File: config.mk
export PLATFORM = ihp-sg13g2
export DESIGN_NAME = hex_uart_dumper
export DESIGN_NICKNAME = d
export VERILOG_FILES = /design/src/rtl/hex_uart_dumper.sv
export SDC_FILE = /design/constraint.sdc
export NUM_CORES = 1
export LEC_CHECK = 0
export ABC_AREA = 1
export ABC_CLOCK_PERIOD_IN_PS = 1060
export BUFFER_PORTS_ARGS = -buffer_cell sg13g2_buf_1
export CAP_MARGIN = 20
export CORE_UTILIZATION = 30
export CTS_CLUSTER_SIZE = 5
export DETAILED_ROUTE_END_ITERATION = 8
export GPL_TIMING_DRIVEN = 0
export PLACE_DENSITY = 0.45
export SLEW_MARGIN = 30
export SYNTH_ARGS = -nofsm -noshare
export SYNTH_HDL_FRONTEND = slang
export SYNTH_SLANG_ARGS = --single-unit
File: constraint.sdc
create_clock -name clk_i -period 1.06 [get_ports clk_i]
set_input_delay 0.053 -clock clk_i [delete_from_list [all_inputs] [get_ports clk_i]]
set_output_delay 0.053 -clock clk_i [all_outputs]
set_load 0.01 [all_outputs]
File: src/rtl/hex_uart_dumper.sv
// FIFO-buffered word dumper: renders each word as upper-case ASCII hex on a byte UART.
// Optional HEX_DUMP_OVF_MARK_EN inserts '!' before the first word after an overflow.
module hex_uart_dumper #(
    parameter int          DATA_W         = 8,
    parameter int          FIFO_DEPTH     = 16,
    parameter int          WORDS_PER_LINE = 8,
    parameter logic [7:0]  SEP_CHAR       = 8'h20
) (
    input  logic                          clk_i,
    input  logic                          reset_i,
    input  logic [DATA_W-1:0]             data_i,
    input  logic                          valid_i,
    output logic                          ready_o,
    output logic [7:0]                    uart_byte_o,
    output logic                          uart_dv_o,
    input  logic                          uart_done_i,
    input  logic                          clear_ovf_i,
    output logic                          overflow_o,
    output logic [$clog2(FIFO_DEPTH):0]   fifo_count_o
);

    localparam int NDIG = DATA_W / 4;
    localparam int AW   = $clog2(FIFO_DEPTH);
    localparam int CW   = AW + 1;
    localparam int DCW  = (NDIG > 1) ? $clog2(NDIG) : 1;
    localparam int WCW  = (WORDS_PER_LINE > 0) ? $clog2(WORDS_PER_LINE + 1) : 1;

    typedef enum logic [3:0] {
        IDLE, LOAD, SEND_DIG, WAIT_DIG, SEND_SEP, WAIT_SEP,
        SEND_CR, WAIT_CR, SEND_LF, WAIT_LF
`ifdef HEX_DUMP_OVF_MARK_EN
        , SEND_MARK, WAIT_MARK
`endif
    } state_e;

    state_e               state_q, state_d;
    logic [DATA_W-1:0]    mem_q [FIFO_DEPTH];
    logic [AW-1:0]        wr_ptr_q, wr_ptr_d, rd_ptr_q, rd_ptr_d;
    logic [CW-1:0]        count_q, count_d;
    logic                 ovf_q, ovf_d;
    logic [DATA_W-1:0]    shreg_q, shreg_d;
    logic [DCW-1:0]       dig_q, dig_d;
    logic [WCW-1:0]       wcnt_q, wcnt_d, wcnt_inc;
    logic [7:0]           byte_q, byte_d;
    logic [7:0]           char;
    logic                 dv, full, empty, push, pop, drop, line_end;
`ifdef HEX_DUMP_OVF_MARK_EN
    logic                 mark_q, mark_d, mark_clr;
`endif

    function automatic logic [7:0] hex_ascii(input logic [3:0] n);
        return (n < 4'd10) ? {4'h3, n} : 8'h37 + {4'h0, n};
    endfunction

    assign full     = (count_q == CW'(FIFO_DEPTH));
    assign empty    = (count_q == '0);
    assign push     = valid_i && !full;
    assign drop     = valid_i && full;
    assign pop      = (state_q == LOAD);
    assign wcnt_inc = wcnt_q + WCW'(1);
    assign line_end = (WORDS_PER_LINE != 0) && (wcnt_inc == WCW'(WORDS_PER_LINE));

    always_comb begin
        wr_ptr_d = push ? wr_ptr_q + AW'(1) : wr_ptr_q;
        rd_ptr_d = pop ? rd_ptr_q + AW'(1) : rd_ptr_q;
        count_d  = count_q;
        unique case ({push, pop})
            2'b10:   count_d = count_q + CW'(1);
            2'b01:   count_d = count_q - CW'(1);
            default: ;
        endcase
        // a dropped push beats a same-cycle clear
        ovf_d = drop ? 1'b1 : (clear_ovf_i ? 1'b0 : ovf_q);
    end

    always_comb begin
        state_d = state_q;
        shreg_d = shreg_q;
        dig_d   = dig_q;
        wcnt_d  = wcnt_q;
        dv      = 1'b0;
        char    = 8'h00;
`ifdef HEX_DUMP_OVF_MARK_EN
        mark_clr = 1'b0;
`endif
        unique case (state_q)
            IDLE: if (!empty) state_d = LOAD;
            LOAD: begin
                shreg_d = mem_q[rd_ptr_q];
                dig_d   = DCW'(NDIG - 1);
`ifdef HEX_DUMP_OVF_MARK_EN
                state_d = mark_q ? SEND_MARK : SEND_DIG;
`else
                state_d = SEND_DIG;
`endif
            end
            SEND_DIG: begin
                dv      = 1'b1;
                char    = hex_ascii(shreg_q[DATA_W-1 -: 4]);
                state_d = WAIT_DIG;
            end
            WAIT_DIG: if (uart_done_i) begin
                shreg_d = shreg_q << 4;
                if (dig_q != '0) begin
                    dig_d   = dig_q - DCW'(1);
                    state_d = SEND_DIG;
                end else if (line_end) begin
                    wcnt_d  = '0;
                    state_d = SEND_CR;
                end else begin
                    wcnt_d  = (WORDS_PER_LINE != 0) ? wcnt_inc : '0;
                    state_d = SEND_SEP;
                end
            end
            SEND_SEP: begin
                dv      = 1'b1;
                char    = SEP_CHAR;
                state_d = WAIT_SEP;
            end
            WAIT_SEP: if (uart_done_i) state_d = IDLE;
            SEND_CR: begin
                dv      = 1'b1;
                char    = 8'h0D;
                state_d = WAIT_CR;
            end
            WAIT_CR: if (uart_done_i) state_d = SEND_LF;
            SEND_LF: begin
                dv      = 1'b1;
                char    = 8'h0A;
                state_d = WAIT_LF;
            end
            WAIT_LF: if (uart_done_i) state_d = IDLE;
`ifdef HEX_DUMP_OVF_MARK_EN
            SEND_MARK: begin
                dv      = 1'b1;
                char    = 8'h21;
                state_d = WAIT_MARK;
            end
            WAIT_MARK: if (uart_done_i) begin
                mark_clr = 1'b1;
                state_d  = SEND_DIG;
            end
`endif
            default: state_d = IDLE;
        endcase
        byte_d = dv ? char : byte_q;
    end

`ifdef HEX_DUMP_OVF_MARK_EN
    assign mark_d = (ovf_d && !ovf_q) || (mark_q && !mark_clr);
`endif

    always_ff @(posedge clk_i) begin
        if (push) mem_q[wr_ptr_q] <= data_i;
    end

    always_ff @(posedge clk_i or posedge reset_i) begin
        if (reset_i) begin
            state_q  <= IDLE;
            wr_ptr_q <= '0;
            rd_ptr_q <= '0;
            count_q  <= '0;
            ovf_q    <= 1'b0;
            shreg_q  <= '0;
            dig_q    <= '0;
            wcnt_q   <= '0;
            byte_q   <= 8'h00;
`ifdef HEX_DUMP_OVF_MARK_EN
            mark_q   <= 1'b0;
`endif
        end else begin
            state_q  <= state_d;
            wr_ptr_q <= wr_ptr_d;
            rd_ptr_q <= rd_ptr_d;
            count_q  <= count_d;
            ovf_q    <= ovf_d;
            shreg_q  <= shreg_d;
            dig_q    <= dig_d;
            wcnt_q   <= wcnt_d;
            byte_q   <= byte_d;
`ifdef HEX_DUMP_OVF_MARK_EN
            mark_q   <= mark_d;
`endif
        end
    end

    assign ready_o      = !full;
    assign uart_dv_o    = dv;
    assign uart_byte_o  = byte_d;
    assign overflow_o   = ovf_q;
    assign fifo_count_o = count_q;

endmodule

; Word-level counts from Yosys, hierarchy flattened
; Memory sizes are Yosys's and may differ from the RTL's.
; Cells that the tools add are included.
[classes]
eq_ne = 17
shift = 0
bitwise = 1
order_cmp = 1
mux = 22
n_reduce_logical = 13
div = 0
add_sub_neg = 7
mul = 0
[ops]
columns = op, n
row1 = case mux 4 bit (9 select lines), 1
row2 = case mux 7 bit (4 select lines), 1
row3 = 2-to-1 mux 4 bit, 5
row4 = equality test 4 x 3 -> 1 bit (second input constant), 4
row5 = 2-to-1 mux 8 bit, 2
row6 = case mux 8 bit (2 select lines), 1
row7 = adder 4 x 1 -> 4 bit (second input constant), 3
row8 = equality test 4 bit (second input constant), 3
row9 = case mux 5 bit (2 select lines), 1
row10 = equality test 4 x 2 -> 1 bit (second input constant), 2
row11 = adder 6 x 4 -> 7 bit (first input constant), 1
row12 = 2-to-1 mux 1 bit, 7
row13 = 2-to-1 mux 7 bit, 1
row14 = inequality test 2 bit (second input constant), 3
row15 = nonzero test 2 bit, 3
row16 = adder 5 x 1 -> 5 bit (second input constant), 1
row17 = equality test 5 bit (second input constant), 1
row18 = zero test 5 bit, 1
row19 = subtractor 5 x 1 -> 5 bit (second input constant), 1
row20 = equality test 4 x 1 -> 1 bit (second input constant), 1
row21 = zero test 4 bit, 1
row22 = less-than comparator 4 bit (second input constant), 1
row23 = AND reduction 4 bit, 1
row24 = OR reduction 4 bit, 1
row25 = other kinds (13), 14
[word_totals]
elab_cells = 71
out_inout_bits = 16
latch_bits = 0
mem_bits_rw = 128
romBits = 0
ff_bits = 39
n_memories = 1
input_bits = 13
[memory_table]
columns = name, depth, width, rd, rd_ports_with_merged_regs, wr, line
row1 = mem_q, 16, 8, 1, 0, 1, 37  ; logic [DATA_W-1:0] mem_q [FIFO_DEPTH];

; Depth between registers and ports, before layout
; Gate-level depths: netlist of run 1.
[depth]
ltp_word = 6
mapped_depth = 12
mapped_depth_nobuf = 11

; Worst setup path after synthesis of run 1
; Ideal clock, no wire load.
[synth_timing]
path_type = register -> register
from = register count_q[0], in the netlist fifo_count_o[0]
to = register count_q[4], in the netlist fifo_count_o[4]
stages_incl_launch_ff = 12
slack_ps = -165
setup_time_ps = 118
arrival_time_ps = 1107
required_ps = 942
cell_sequence = dfrbpq_1 nor2_2 nand3_1 nand2_2 buf_8 nand2_2 xnor2_1 nor2b_2 nand2_2 nand2_2 nand2_2 nand2_1
[synth_between]
elab_chain_len = 5
[synth_rtl]
columns = item, line
row1 = "start, declared", 39  ; logic [CW-1:0] count_q, count_d;
row2 = "start signal, assigned", 175  ; count_q <= count_d;
row3 = equality test 5 bit (*), 55  ; assign full = (count_q == CW'(FIFO_DEPTH));
row4 = zero test 1 bit (*), --
row5 = via ready_o, 13  ; output logic ready_o,
row6 = logical AND 1 bit (*), 57  ; assign push = valid_i && !full;
row7 = equality test 2 x 1 -> 1 bit / equality test 2 bit (equally long branches), 67  ; unique case ({push, pop})
row8 = case mux 5 bit (2 select lines) / nonzero test 2 bit (equally long branches), --
; Mark *: on every way through the listed nets, which the timed path passes. The rest lies on a longest branch.
; A chain may end at the register's enable or synchronous reset.

; Final worst setup path of run 1
[layout_timing]
from = register count_q[1], in the netlist fifo_count_o[1]
to = register count_q[4], in the netlist fifo_count_o[4]
[layout_between]
elab_chain_len = 5
[layout_rtl]
columns = item, line
row1 = equality test 5 bit, 55
row2 = zero test 1 bit, 57
row3 = logical AND 1 bit, 57
row4 = equality test 2 x 1 -> 1 bit / equality test 2 bit (equally long branches), 67
row5 = case mux 5 bit (2 select lines) / nonzero test 2 bit (equally long branches), --
; Parallel ways exist; a longest one is shown, timed or not.

==> flow_metrics.env, run 1 <==
export IMPL_status="finished, violations left"
export IMPL_violations="fanout limit, setup timing"
export IMPL_cts_tree="done"
export IMPL_route_detailed_drc=0
export IMPL_ir_drop_v=0.0282
export IMPL_vias=7072
export IMPL_finalPower_uw=31400
export IMPL_synth_flop_cell="dfrbpq_1"
export IMPL_drive_gt1_frac=0.259
export IMPL_h_tree_depth=5
export IMPL_drv_cap=0
export IMPL_fin_area_um2=21000
export IMPL_ant_nets=0
export IMPL_rsz0062_at_grt="yes"
export IMPL_drv_fanout=1
export IMPL_leakage_uw=1.81
export IMPL_grt_ovfl_total=0
export IMPL_crit_buf_inv=3
export IMPL_synth_distinct_cells=29
export IMPL_p_seq_frac=0.430
export IMPL_arrival_ps=1570
export IMPL_cts_sinks=167
export IMPL_dp_hpwl_mm=26.6
export IMPL_grtUsageTotal=0.0758
export IMPL_finClkSkew_ps=7.52
export IMPL_die_x_um=255
export IMPL_crit_path_end_kind="register"
export IMPL_dr_first_iter_drc_count=341
export IMPL_vias_per_cell=5.56
export IMPL_wl_mm=36.9
export IMPL_p_per_area_nw_per_um2=1500
export IMPL_pre_cts_ws_ps=-755
export IMPL_synth_top_area_share=0.565
export IMPL_ys_ff_latch=167
export IMPL_timing_final_crit_share=1.24
export IMPL_final_max_slew_violation_count=0
export IMPL_fin_crit_ps=1320
export IMPL_syn_area_um2=14500
export IMPL_relSlewSlack=0.893
export IMPL_grt_pass1_vias=7408
export IMPL_numPortBuffers=28
export IMPL_place_gp_congestion=0.444
export IMPL_rows=57
export IMPL_clockBufferDepth=3
export IMPL_cp_top_family="simple AND/OR/NAND/NOR gates"
export IMPL_antenna_found_initial=0
export IMPL_die_y_um=255
export IMPL_required_ps=1310
export IMPL_clock_latency_ps=370
export IMPL_p_int_uw=22600
export IMPL_min_path_type="primary input to register"
export IMPL_fin_cells=1272
export IMPL_worst_path_max_delay_cell="dfrbpq_2"
export IMPL_avgSynthCellArea_um2=16.4
export IMPL_antenna_cells=0
export IMPL_netlist_top_cells_area="dfrbpq_1, o21ai_1, nand2_1"
export IMPL_dpl_cell_count=1092
export IMPL_setup_violations_final=162
export IMPL_switching_share=0.280
export IMPL_max_clock_freq_ghz=0.759
export IMPL_worst_slack_ps=-258
export IMPL_finalHoldViolCount=0
export IMPL_yosys_warnings=1
export IMPL_crit_fanout=6
export IMPL_clkSlewWorstSetupHoldPaths_ps=30
export IMPL_nets=1280
export IMPL_grt_pass1_wl_mm=54.6
export IMPL_crit_type="register to register"
export IMPL_setup_tns_ps=-28280
export IMPL_die_area_um2=64900
export IMPL_crit_chain="nor2_2 > nand3_1 > buf_1 > nand2_2 > buf_8 > buf_8 > nand2_2 > xnor2_1 > nor2b_2 > nand2_2 > nand2_2 > nand2_2 > nand2_1"
export IMPL_path_common_cell="nand2_2"
export IMPL_worst_pin_slew_ps=269
export IMPL_core_area_um2=47300
export IMPL_comb_power_share=0.360
export IMPL_io_pins=29
export IMPL_numCtsBuffers=49
export IMPL_clockRootBuffer="buf_8"
export IMPL_worst_setup_path_start_kind="register"
export IMPL_syn_to_final_growth_pct=44.8
export IMPL_placed_cell_area_um2=16000
export IMPL_synth_top_cell_by_area="dfrbpq_1"
export IMPL_critPathMaxStageDelay_ps=190
export IMPL_synth_cells=885
export IMPL_taps=0
export IMPL_wl_per_cell_um=29.0
export IMPL_yosysSeqAreaShare=0.565
export IMPL_initial_core_util=0.306
export IMPL_grt_max_degree=17
export IMPL_clockPowerShare=0.211
export IMPL_p_switching_uw=8790
export IMPL_dr_pass1_iters=4
-- worst reg2reg max path: stages (launching register included) --
cell and delay [ps]:
dfrbpq_2 190, nor2_2 60, nand3_1 110, buf_1 100
nand2_2 60, buf_8 90, buf_8 70, nand2_2 100
xnor2_1 110, nor2b_2 140, nand2_2 60, nand2_2 40
nand2_2 40, nand2_1 30
-- final cells by class --
class | count | area, um2
Timing Repair Buffer | 207 | 3300
Clock inverter | 7 | 38.1
Buffer | 47 | 900
Sequential cell | 167 | 8200
Clock buffer | 49 | 1500
Inverter | 47 | 325
Multi-Input combinational cell | 620 | 5780
Tie cell | 128 | 929
Fill cell | 2847 | 26300
-- layout by cell type (no fill, tap or decap), types with 4 or more instances in the layout --
| cell type | synthesis | routed |
|---|---|---|
| dlygate4sd3_1 | 0 | 9 |
| tiehi | 1 | 128 |
| nor2_1 | 28 | 11 |
| buf_2 | 9 | 54 |
| a21o_1 | 4 | 4 |
| nor3_2 | 5 | 7 |
| inv_2 | 4 | 6 |
| a21oi_1 | 44 | 25 |
| dfrbpq_2 | 0 | 11 |
| o21ai_1 | 142 | 142 |
| a21oi_2 | 2 | 21 |
| buf_1 | 23 | 92 |
| buf_16 | 0 | 44 |
| nand2_1 | 168 | 147 |
| xnor2_1 | 11 | 11 |
| nor2b_2 | 1 | 4 |
| inv_1 | 43 | 40 |
| nor2_2 | 7 | 24 |
| nand2_2 | 24 | 45 |
| nand2b_1 | 63 | 63 |
| nand3_1 | 89 | 89 |
| inv_4 | 0 | 6 |
| buf_4 | 16 | 5 |
| buf_8 | 2 | 99 |
| a22oi_1 | 9 | 9 |
| dfrbpq_1 | 167 | 156 |
-- repair_timing --
action | CTS | global route
setup buffers | 134 | 23
hold buffers | 9 | 0
gates resized for setup | 295 | 67
pin swaps | 63 | 37
endpoints found under the setup margin | 169 | 170
hold endpoints to repair | 38 | 0
-- per-layer routing --
| layer | GRT usage | share of wire | vias up | routed length [um] |
|---|---|---|---|---|
| Metal3 | 0.128 | 0.46 | 116 | 16900 |
| Metal4 | 0.000933 | 0.022 | 0 | 808 |
| Metal5 | 0 | 0 | - | 0 |
| Metal1 | - | - | 3745 | - |
| Metal2 | 0.179 | 0.52 | 3211 | 19200 |
-- power by group through the flow --
| stage | registers (uW) | logic, uW | clock network, uW |
|---|---|---|---|
| after floorplan | 13200 | 4950 | 0 |
| after global placement | 13500 | 7090 | 0 |
| after detailed placement | 13500 | 7540 | 0 |
| after CTS | 13500 | 10600 | 6720 |
| after global routing | 13700 | 12300 | 6980 |
| final | 13500 | 11300 | 6620 |
-- state kept, by name, indices dropped and copies added, names as in the netlist --
name,cells
wr_ptr_q,4
dig_q,1
byte_q,8
rd_ptr_q,4
overflow_o,1
state_q,4
shreg_q,8
mem_q,128
wcnt_q,4
fifo_count_o,5
-- metrics by stage --
step                      hold slack [ps]  utilization
after floorplan                       163            -
after global placement                252        0.331
after detailed placement              255        0.339
after CTS                            1.41        0.436
after global routing                 18.5        0.444
final                                25.1        0.444
-- synthesized netlist by cell type (4+ instances only) --
| master | number |
|---|---|
| a21o_1 | 4 |
| a21oi_1 | 44 |
| a22oi_1 | 9 |
| and2_1 | 4 |
| buf_1 | 23 |
| buf_2 | 9 |
| buf_4 | 16 |
| dfrbpq_1 | 167 |
| inv_1 | 43 |
| inv_2 | 4 |
| nand2_1 | 168 |
| nand2_2 | 24 |
| nand2b_1 | 63 |
| nand3_1 | 89 |
| nor2_1 | 28 |
| nor2_2 | 7 |
| nor2b_1 | 4 |
| nor3_1 | 5 |
| nor3_2 | 5 |
| o21ai_1 | 142 |
| xnor2_1 | 11 |
-- path summary, 6_finish.rpt --
check	endpoint	slack (ps)	start	cells past startpoint
max	fifo_count_o[4]$_DFFE_PP0P_	-260	fifo_count_o[1]$_DFFE_PP0P_	13
min	mem_q[9][3]$_DFFE_PP_	30	data_i[3]	3
max reg2reg	fifo_count_o[4]$_DFFE_PP0P_	-260	fifo_count_o[1]$_DFFE_PP0P_	13
min reg2reg	wcnt_q[3]$_DFFE_PP0P_	280	wcnt_q[3]$_DFFE_PP0P_	1
max in group asynchronous	byte_q[2]$_DFF_PP0_	260	reset_i	5
min in group asynchronous	rd_ptr_q[1]$_DFFE_PP0P_	80	reset_i	3
-- cells by family (layout without fill, tap and decap cells) --
logic type	Yosys count	count (layout)	share of synthesized area
compound gates	203	203	0.131
simple gates	403	403	0.235
xor+xnor	14	14	0.0140
buf+inv	97	357	0.0546
other cells	1	128	0.000501
flops	167	167	0.565
Power figures use the tool's default switching activity.
==> run 2: changes to the inputs <==
--- a/config.mk
+++ b/config.mk
@@ -6,14 +6,14 @@
 export NUM_CORES = 1
 export LEC_CHECK = 0
 export ABC_AREA = 1
-export ABC_CLOCK_PERIOD_IN_PS = 1060
+export ABC_CLOCK_PERIOD_IN_PS = 1250
 export BUFFER_PORTS_ARGS = -buffer_cell sg13g2_buf_1
 export CAP_MARGIN = 20
-export CORE_UTILIZATION = 30
+export CORE_UTILIZATION = 60
 export CTS_CLUSTER_SIZE = 5
 export DETAILED_ROUTE_END_ITERATION = 8
 export GPL_TIMING_DRIVEN = 0
-export PLACE_DENSITY = 0.45
+export PLACE_DENSITY = 0.79
 export SLEW_MARGIN = 30
 export SYNTH_ARGS = -nofsm -noshare
 export SYNTH_HDL_FRONTEND = slang
==> constraint.sdc (replaced) <==
create_clock -name clk_i -period 1.25 [get_ports clk_i]
set_input_delay 0.0625 -clock clk_i [delete_from_list [all_inputs] [get_ports clk_i]]
set_output_delay 0.0625 -clock clk_i [all_outputs]
set_load 0.01 [all_outputs]
==> run 2 against run 1 <==
The flow still finishes with violations (fanout limit, setup timing); first-iteration DRC count grew to 3.1 times the previous value; via count is 21% higher; utilization is 43 points higher; maximum frequency is 8.0% lower; worst setup slack better by 75 ps; cell count is 0.79% lower; clock power is 14% lower; final area is 2.3% lower; combinational power is 16% lower; worst hold slack worse by 4.8 ps; sequential share of layout area is 0.91 points higher; count of clock-buffer cells in the layout stayed put; largest cell class unchanged; highest routed layer is now Metal5.
==> flow_metrics.env, run 2 (same netlist as run 1, synthesis figures left out) <==
export IMPL_core_area_um2=23400
export IMPL_vias=8574
export IMPL_clockRootBuffer="buf_8"
export IMPL_numPortBuffers=28
export IMPL_io_pins=29
export IMPL_path_common_cell="nand3_1"
export IMPL_die_y_um=190
export IMPL_initial_core_util=0.618
export IMPL_required_ps=1500
export IMPL_arrival_ps=1680
export IMPL_final_cell_mix="dfrbpq_1, nand2_1, o21ai_1"
export IMPL_nets=1270
export IMPL_dr_pass1_iters=5
export IMPL_drv_cap=0
export IMPL_die_x_um=190
export IMPL_worst_path_max_delay_cell="dfrbpq_2"
export IMPL_grt_pass1_vias=7506
export IMPL_vias_per_cell=6.79
export IMPL_clkSlewWorstSetupHoldPaths_ps=30
export IMPL_cts_sinks=167
export IMPL_rows=40
export IMPL_critPathMaxStageDelay_ps=200
export IMPL_wl_mm=42.7
export IMPL_crit_chain="buf_16 > nand2_2 > inv_4 > buf_8 > buf_8 > a22oi_1 > nand3_1 > nand3_1 > nand3_1 > nand2_1 > o21ai_1"
export IMPL_timing_final_crit_share=1.15
export IMPL_final_max_slew_violation_count=0
export IMPL_largest_reg_flops=128
export IMPL_fin_crit_ps=1430
export IMPL_clockBufferDepth=3
export IMPL_die_area_um2=36200
export IMPL_wl_metal4_mm=6.55
export IMPL_crit_type="register to register"
export IMPL_fin_util=0.874
export IMPL_finClkSkew_ps=11.5
export IMPL_worst_pin_slew_ps=255
export IMPL_clock_latency_ps=380
export IMPL_numCtsBuffers=49
export IMPL_grt_pass1_wl_mm=53.7
export IMPL_dr_first_iter_drc_count=1073
export IMPL_dp_hpwl_mm=24.0
export IMPL_wl_metal3_mm=15.8
export IMPL_p_per_area_nw_per_um2=1310
export IMPL_ir_drop_v=0.0142
export IMPL_cts_tree="done"
export IMPL_dpl_cell_count=1092
export IMPL_drv_fanout=1
export IMPL_grt_ovfl_total=0
export IMPL_antenna_cells=0
export IMPL_status="finished, violations left"
export IMPL_regMostFlops="mem_q"
export IMPL_rsz0062_at_grt="yes"
export IMPL_crit_fanout=8
export IMPL_violations="fanout limit, setup timing"
export IMPL_antenna_found_initial=0
export IMPL_finalHoldViolCount=0
export IMPL_crit_path_end_kind="register"
export IMPL_place_gp_congestion=0.458
export IMPL_h_tree_depth=5
export IMPL_fin_area_um2=20500
export IMPL_setup_tns_ps=-4420
export IMPL_grt_max_degree=17
export IMPL_wl_metal2_mm=20.1
export IMPL_max_clock_freq_ghz=0.698
export IMPL_cp_top_family="simple AND/OR/NAND/NOR gates"
export IMPL_layout_cells_most_common="dfrbpq_1"
export IMPL_syn_to_final_growth_pct=41.5
export IMPL_relSlewSlack=0.898
export IMPL_worst_slack_ps=-183
export IMPL_worst_setup_path_start_kind="register"
export IMPL_wl_per_cell_um=33.8
export IMPL_reg_top3="mem_q: 128 flops, byte_q: 8 flops, shreg_q: 8 flops"
export IMPL_crit_buf_inv=4
export IMPL_ant_nets=0
export IMPL_leakage_uw=0.409
export IMPL_placed_cell_area_um2=16000
export IMPL_drive_gt1_frac=0.230
export IMPL_setup_violations_final=93
export IMPL_taps=0
export IMPL_fin_cells=1262
export IMPL_grtUsageTotal=0.132
export IMPL_min_path_type="primary input to register"
export IMPL_route_detailed_drc=0
export IMPL_finalPower_uw=26800
run 2: cell types whose count changed in the layout (fill, tap and decap cells not counted), moves of 6 or more:
cell	previous run	this run
buf_2	54	44
nand2_1	147	153
a21oi_2	21	10
buf_4	5	16
nand2_2	45	39
buf_1	92	100
buf_8	99	83
a21oi_1	25	36
run 2: repair_timing:
action | in CTS | in global routing
hold endpoints to repair | 31 | 0
hold buffers | 9 | 0
endpoints found under the setup margin | 149 | 150
gates resized for setup | 146 | 158
setup buffers | 76 | 34
pin swaps | 38 | 62
gates cloned | 0 | 0
run 2: layout make-up:
class                      instances  area, um2
sequential                       167       8200
tie                              128        929
timing repair buffer             196       2930
clock inverter                     7       38.1
inverter                          47        330
buffer                            48        887
multi-input combinational        620       5680
fill                             669       2940
clock buffer                      49       1500
run 2: metal layers:
layer,global-route usage,share of wire,vias to the layer above
Metal1,-,-,3703
Metal5,0,0.0064,-
Metal4,0.0102,0.15,33
Metal3,0.189,0.37,838
Metal2,0.349,0.47,4000
run 2: stage by stage:
stage,worst slack (ps),hold WS (ps)
3_3_place_gp,-187,258
2_1_floorplan,25.1,173
3_5_place_dp,-595,262
6_report,-183,20.4
4_1_cts,-105,15.9
5_1_grt,-246,-1.18
run 2: path summary, 6_finish.rpt:
kind,slack [ps],cells after the start,end,from
worst min register to register,270,1,byte_q[7]$_DFF_PP0_,byte_q[7]$_DFF_PP0_
worst min-delay path,20,3,mem_q[6][5]$_DFFE_PP_,data_i[5]
worst max register to register,-180,11,shreg_q[4]$_DFFE_PP0P_,rd_ptr_q[0]$_DFFE_PP0P_
worst max-delay path,-180,11,shreg_q[4]$_DFFE_PP0P_,rd_ptr_q[0]$_DFFE_PP0P_
min in group asynchronous,90,3,byte_q[7]$_DFF_PP0_,reset_i
max in group asynchronous,350,6,wcnt_q[0]$_DFFE_PP0P_,reset_i
run 2: worst reg2reg max path: cells and delay by family (launching register included):
kind                   cells  stage delay, ps
and+or+nand+nor            5             630
AOI/OAI and AO/OA          2             160
DFF                        1             200
buffers and inverters      4             300
run 2: power by group:
part / internal [uW] / switching, uW
sequential: 10600 / 996
combinational: 4290 / 5180
clock: 3810 / 1870
total: 18700 / 8050
==> run 3: changes to the inputs <==
--- a/config.mk
+++ b/config.mk
@@ -14,6 +14,7 @@
 export DETAILED_ROUTE_END_ITERATION = 8
 export GPL_TIMING_DRIVEN = 0
 export PLACE_DENSITY = 0.79
+export SETUP_SLACK_MARGIN = 0.3
 export SLEW_MARGIN = 30
 export SYNTH_ARGS = -nofsm -noshare
 export SYNTH_HDL_FRONTEND = slang
==> run 3 against run 2 <==
The run still ends with fanout limit, setup timing unresolved; final area is 3.3% higher; worst hold slack worse by 1.8 ps; via count grew 5.9%; worst setup slack got worse by 81 ps; largest cell class unchanged.
==> flow_metrics.env, run 3 (same netlist as run 1, synthesis figures left out) <==
export IMPL_status="finished, violations left"
export IMPL_violations="fanout limit, setup timing"
export IMPL_fin_cells=1289
export IMPL_max_clock_freq_ghz=0.661
export IMPL_reg2reg_depth=14
export IMPL_io_pins=29
export IMPL_die_area_um2=36200
export IMPL_crit_type="register to primary output"
export IMPL_vias=9077
export IMPL_antenna_found_initial=0
export IMPL_largest_reg_flops=128
export IMPL_crit_chain="nor2_2 > inv_2 > nor3_2 > buf_1 > inv_2 > buf_1 > o21ai_1 > buf_2"
export IMPL_setup_violations_final=147
export IMPL_worst_slack_ps=-264
export IMPL_ant_nets=0
export IMPL_crit_buf_inv=5
export IMPL_route_detailed_drc=0
export IMPL_relSlewSlack=0.890
export IMPL_dr_first_iter_drc_count=1307
export IMPL_leakage_uw=0.393
export IMPL_worst_path_max_delay_cell="dfrbpq_2"
export IMPL_wl_mm=48.8
export IMPL_reg_top3="mem_q: 128 flops, byte_q: 8 flops, shreg_q: 8 flops"
export IMPL_required_ps=1190
export IMPL_critPathMaxStageDelay_ps=200
export IMPL_arrival_ps=1450
export IMPL_drive_gt1_frac=0.255
export IMPL_h_tree_depth=5
export IMPL_place_gp_congestion=0.455
export IMPL_p_per_area_nw_per_um2=1320
export IMPL_ir_drop_v=0.0203
export IMPL_cp_top_family="buffers and inverters"
export IMPL_wl_metal2_mm=22.0
export IMPL_worst_pin_slew_ps=277
export IMPL_final_max_slew_violation_count=0
export IMPL_drv_fanout=1
export IMPL_dr_pass1_iters=5
export IMPL_grtUsageTotal=0.149
export IMPL_holdPathStages=3
export IMPL_clockRootBuffer="buf_8"
export IMPL_path_depth=8
export IMPL_numCtsBuffers=49
export IMPL_vias_per_cell=7.04
export IMPL_clock_latency_ps=380
export IMPL_grt_pass1_vias=7823
export IMPL_clkSlewWorstSetupHoldPaths_ps=30
export IMPL_dp_hpwl_mm=23.4
export IMPL_wl_metal3_mm=17.7
export IMPL_placed_cell_area_um2=16100
export IMPL_fin_area_um2=21200
export IMPL_layout_cells_most_common="dfrbpq_1"
export IMPL_min_path_type="primary input to register"
export IMPL_nets=1295
export IMPL_wl_per_cell_um=37.9
export IMPL_drv_cap=0
export IMPL_grt_ovfl_total=0
export IMPL_pre_cts_ws_ps=-501
export IMPL_clockBufferDepth=3
export IMPL_antenna_cells=0
export IMPL_grt_pass1_wl_mm=60.6
export IMPL_die_x_um=190
export IMPL_regMostFlops="mem_q"
export IMPL_crit_path_end_kind="primary output"
export IMPL_core_area_um2=23400
export IMPL_fin_crit_ps=1510
export IMPL_wl_metal4_mm=8.66
export IMPL_grt_max_degree=17
export IMPL_finClkSkew_ps=10.2
export IMPL_rsz0062_at_grt="yes"
export IMPL_crit_fanout=4
export IMPL_worst_setup_path_start_kind="register"
export IMPL_die_y_um=190
export IMPL_cts_tree="done"
export IMPL_finalHoldViolCount=0
export IMPL_initial_core_util=0.618
export IMPL_syn_to_final_growth_pct=46.1
export IMPL_cts_sinks=167
export IMPL_final_cell_mix="dfrbpq_1, o21ai_1, nand2_1"
export IMPL_timing_final_crit_share=1.21
export IMPL_numPortBuffers=28
export IMPL_dpl_cell_count=1093
export IMPL_taps=0
export IMPL_rows=40
## run 3: cell types whose count changed in the layout (fill, tap and decap cells not counted), sizes merged
cell,delta
buf,+28
dlygate4sd3,-1
## run 3: area by class of cell
class	count	area, um2
Timing Repair Buffer	219	3370
Fill cell	560	2270
Clock buffer	51	1520
Tie cell	128	929
Sequential cell	167	8200
Clock inverter	7	38.1
Multi-Input combinational cell	620	5800
Inverter	47	330
Buffer	50	985
## run 3: routing by layer
layer	share of wire	global-route usage
Metal4	0.18	0.0193
Metal2	0.45	0.394
Metal3	0.36	0.207
Metal5	0.0092	0
## run 3: final timing paths
path | slack (ps) | startpoint | end
max | -260 | state_q[0]$_DFFE_PP0P_ | uart_byte_o[1]
min | 20 | data_i[5] | mem_q[5][5]$_DFFE_PP_
max reg2reg | -220 | state_q[0]$_DFFE_PP0P_ | byte_q[5]$_DFF_PP0_
min reg2reg | 280 | byte_q[7]$_DFF_PP0_ | byte_q[7]$_DFF_PP0_
max in group asynchronous | 350 | reset_i | fifo_count_o[4]$_DFFE_PP0P_
min in group asynchronous | 50 | reset_i | byte_q[7]$_DFF_PP0_
## run 3: worst min-delay path, stage by stage
cell     delay, ps
buf_1           50
inv_1          140
o21ai_1        100
## run 3: per-stage QoR
step	hold slack (ps)	utilization	power, uW	TNS [ps]
finish	18.6	0.903	28000	-11550
global route	24.6	0.903	28900	-19070
CTS	10.6	0.870	25600	-488
detailed placement	260	0.686	17600	-41310
global placement	260	0.669	17100	-4240
floorplan	173	-	15500	0
## run 3: what timing repair did
action                                  4_1_cts  5_1_grt
endpoints found under the hold margin        31        0
hold buffers                                  8        0
gates resized for setup                     286       64
pin swaps                                    59       59
endpoints found under the setup margin      173      174
setup buffers                                90       40
## run 3: power by group
part	internal, uW	switching (uW)	total [uW]
Combinational	4770	5810	10600
Sequential	10600	1060	11700
Clock	3830	1950	5790
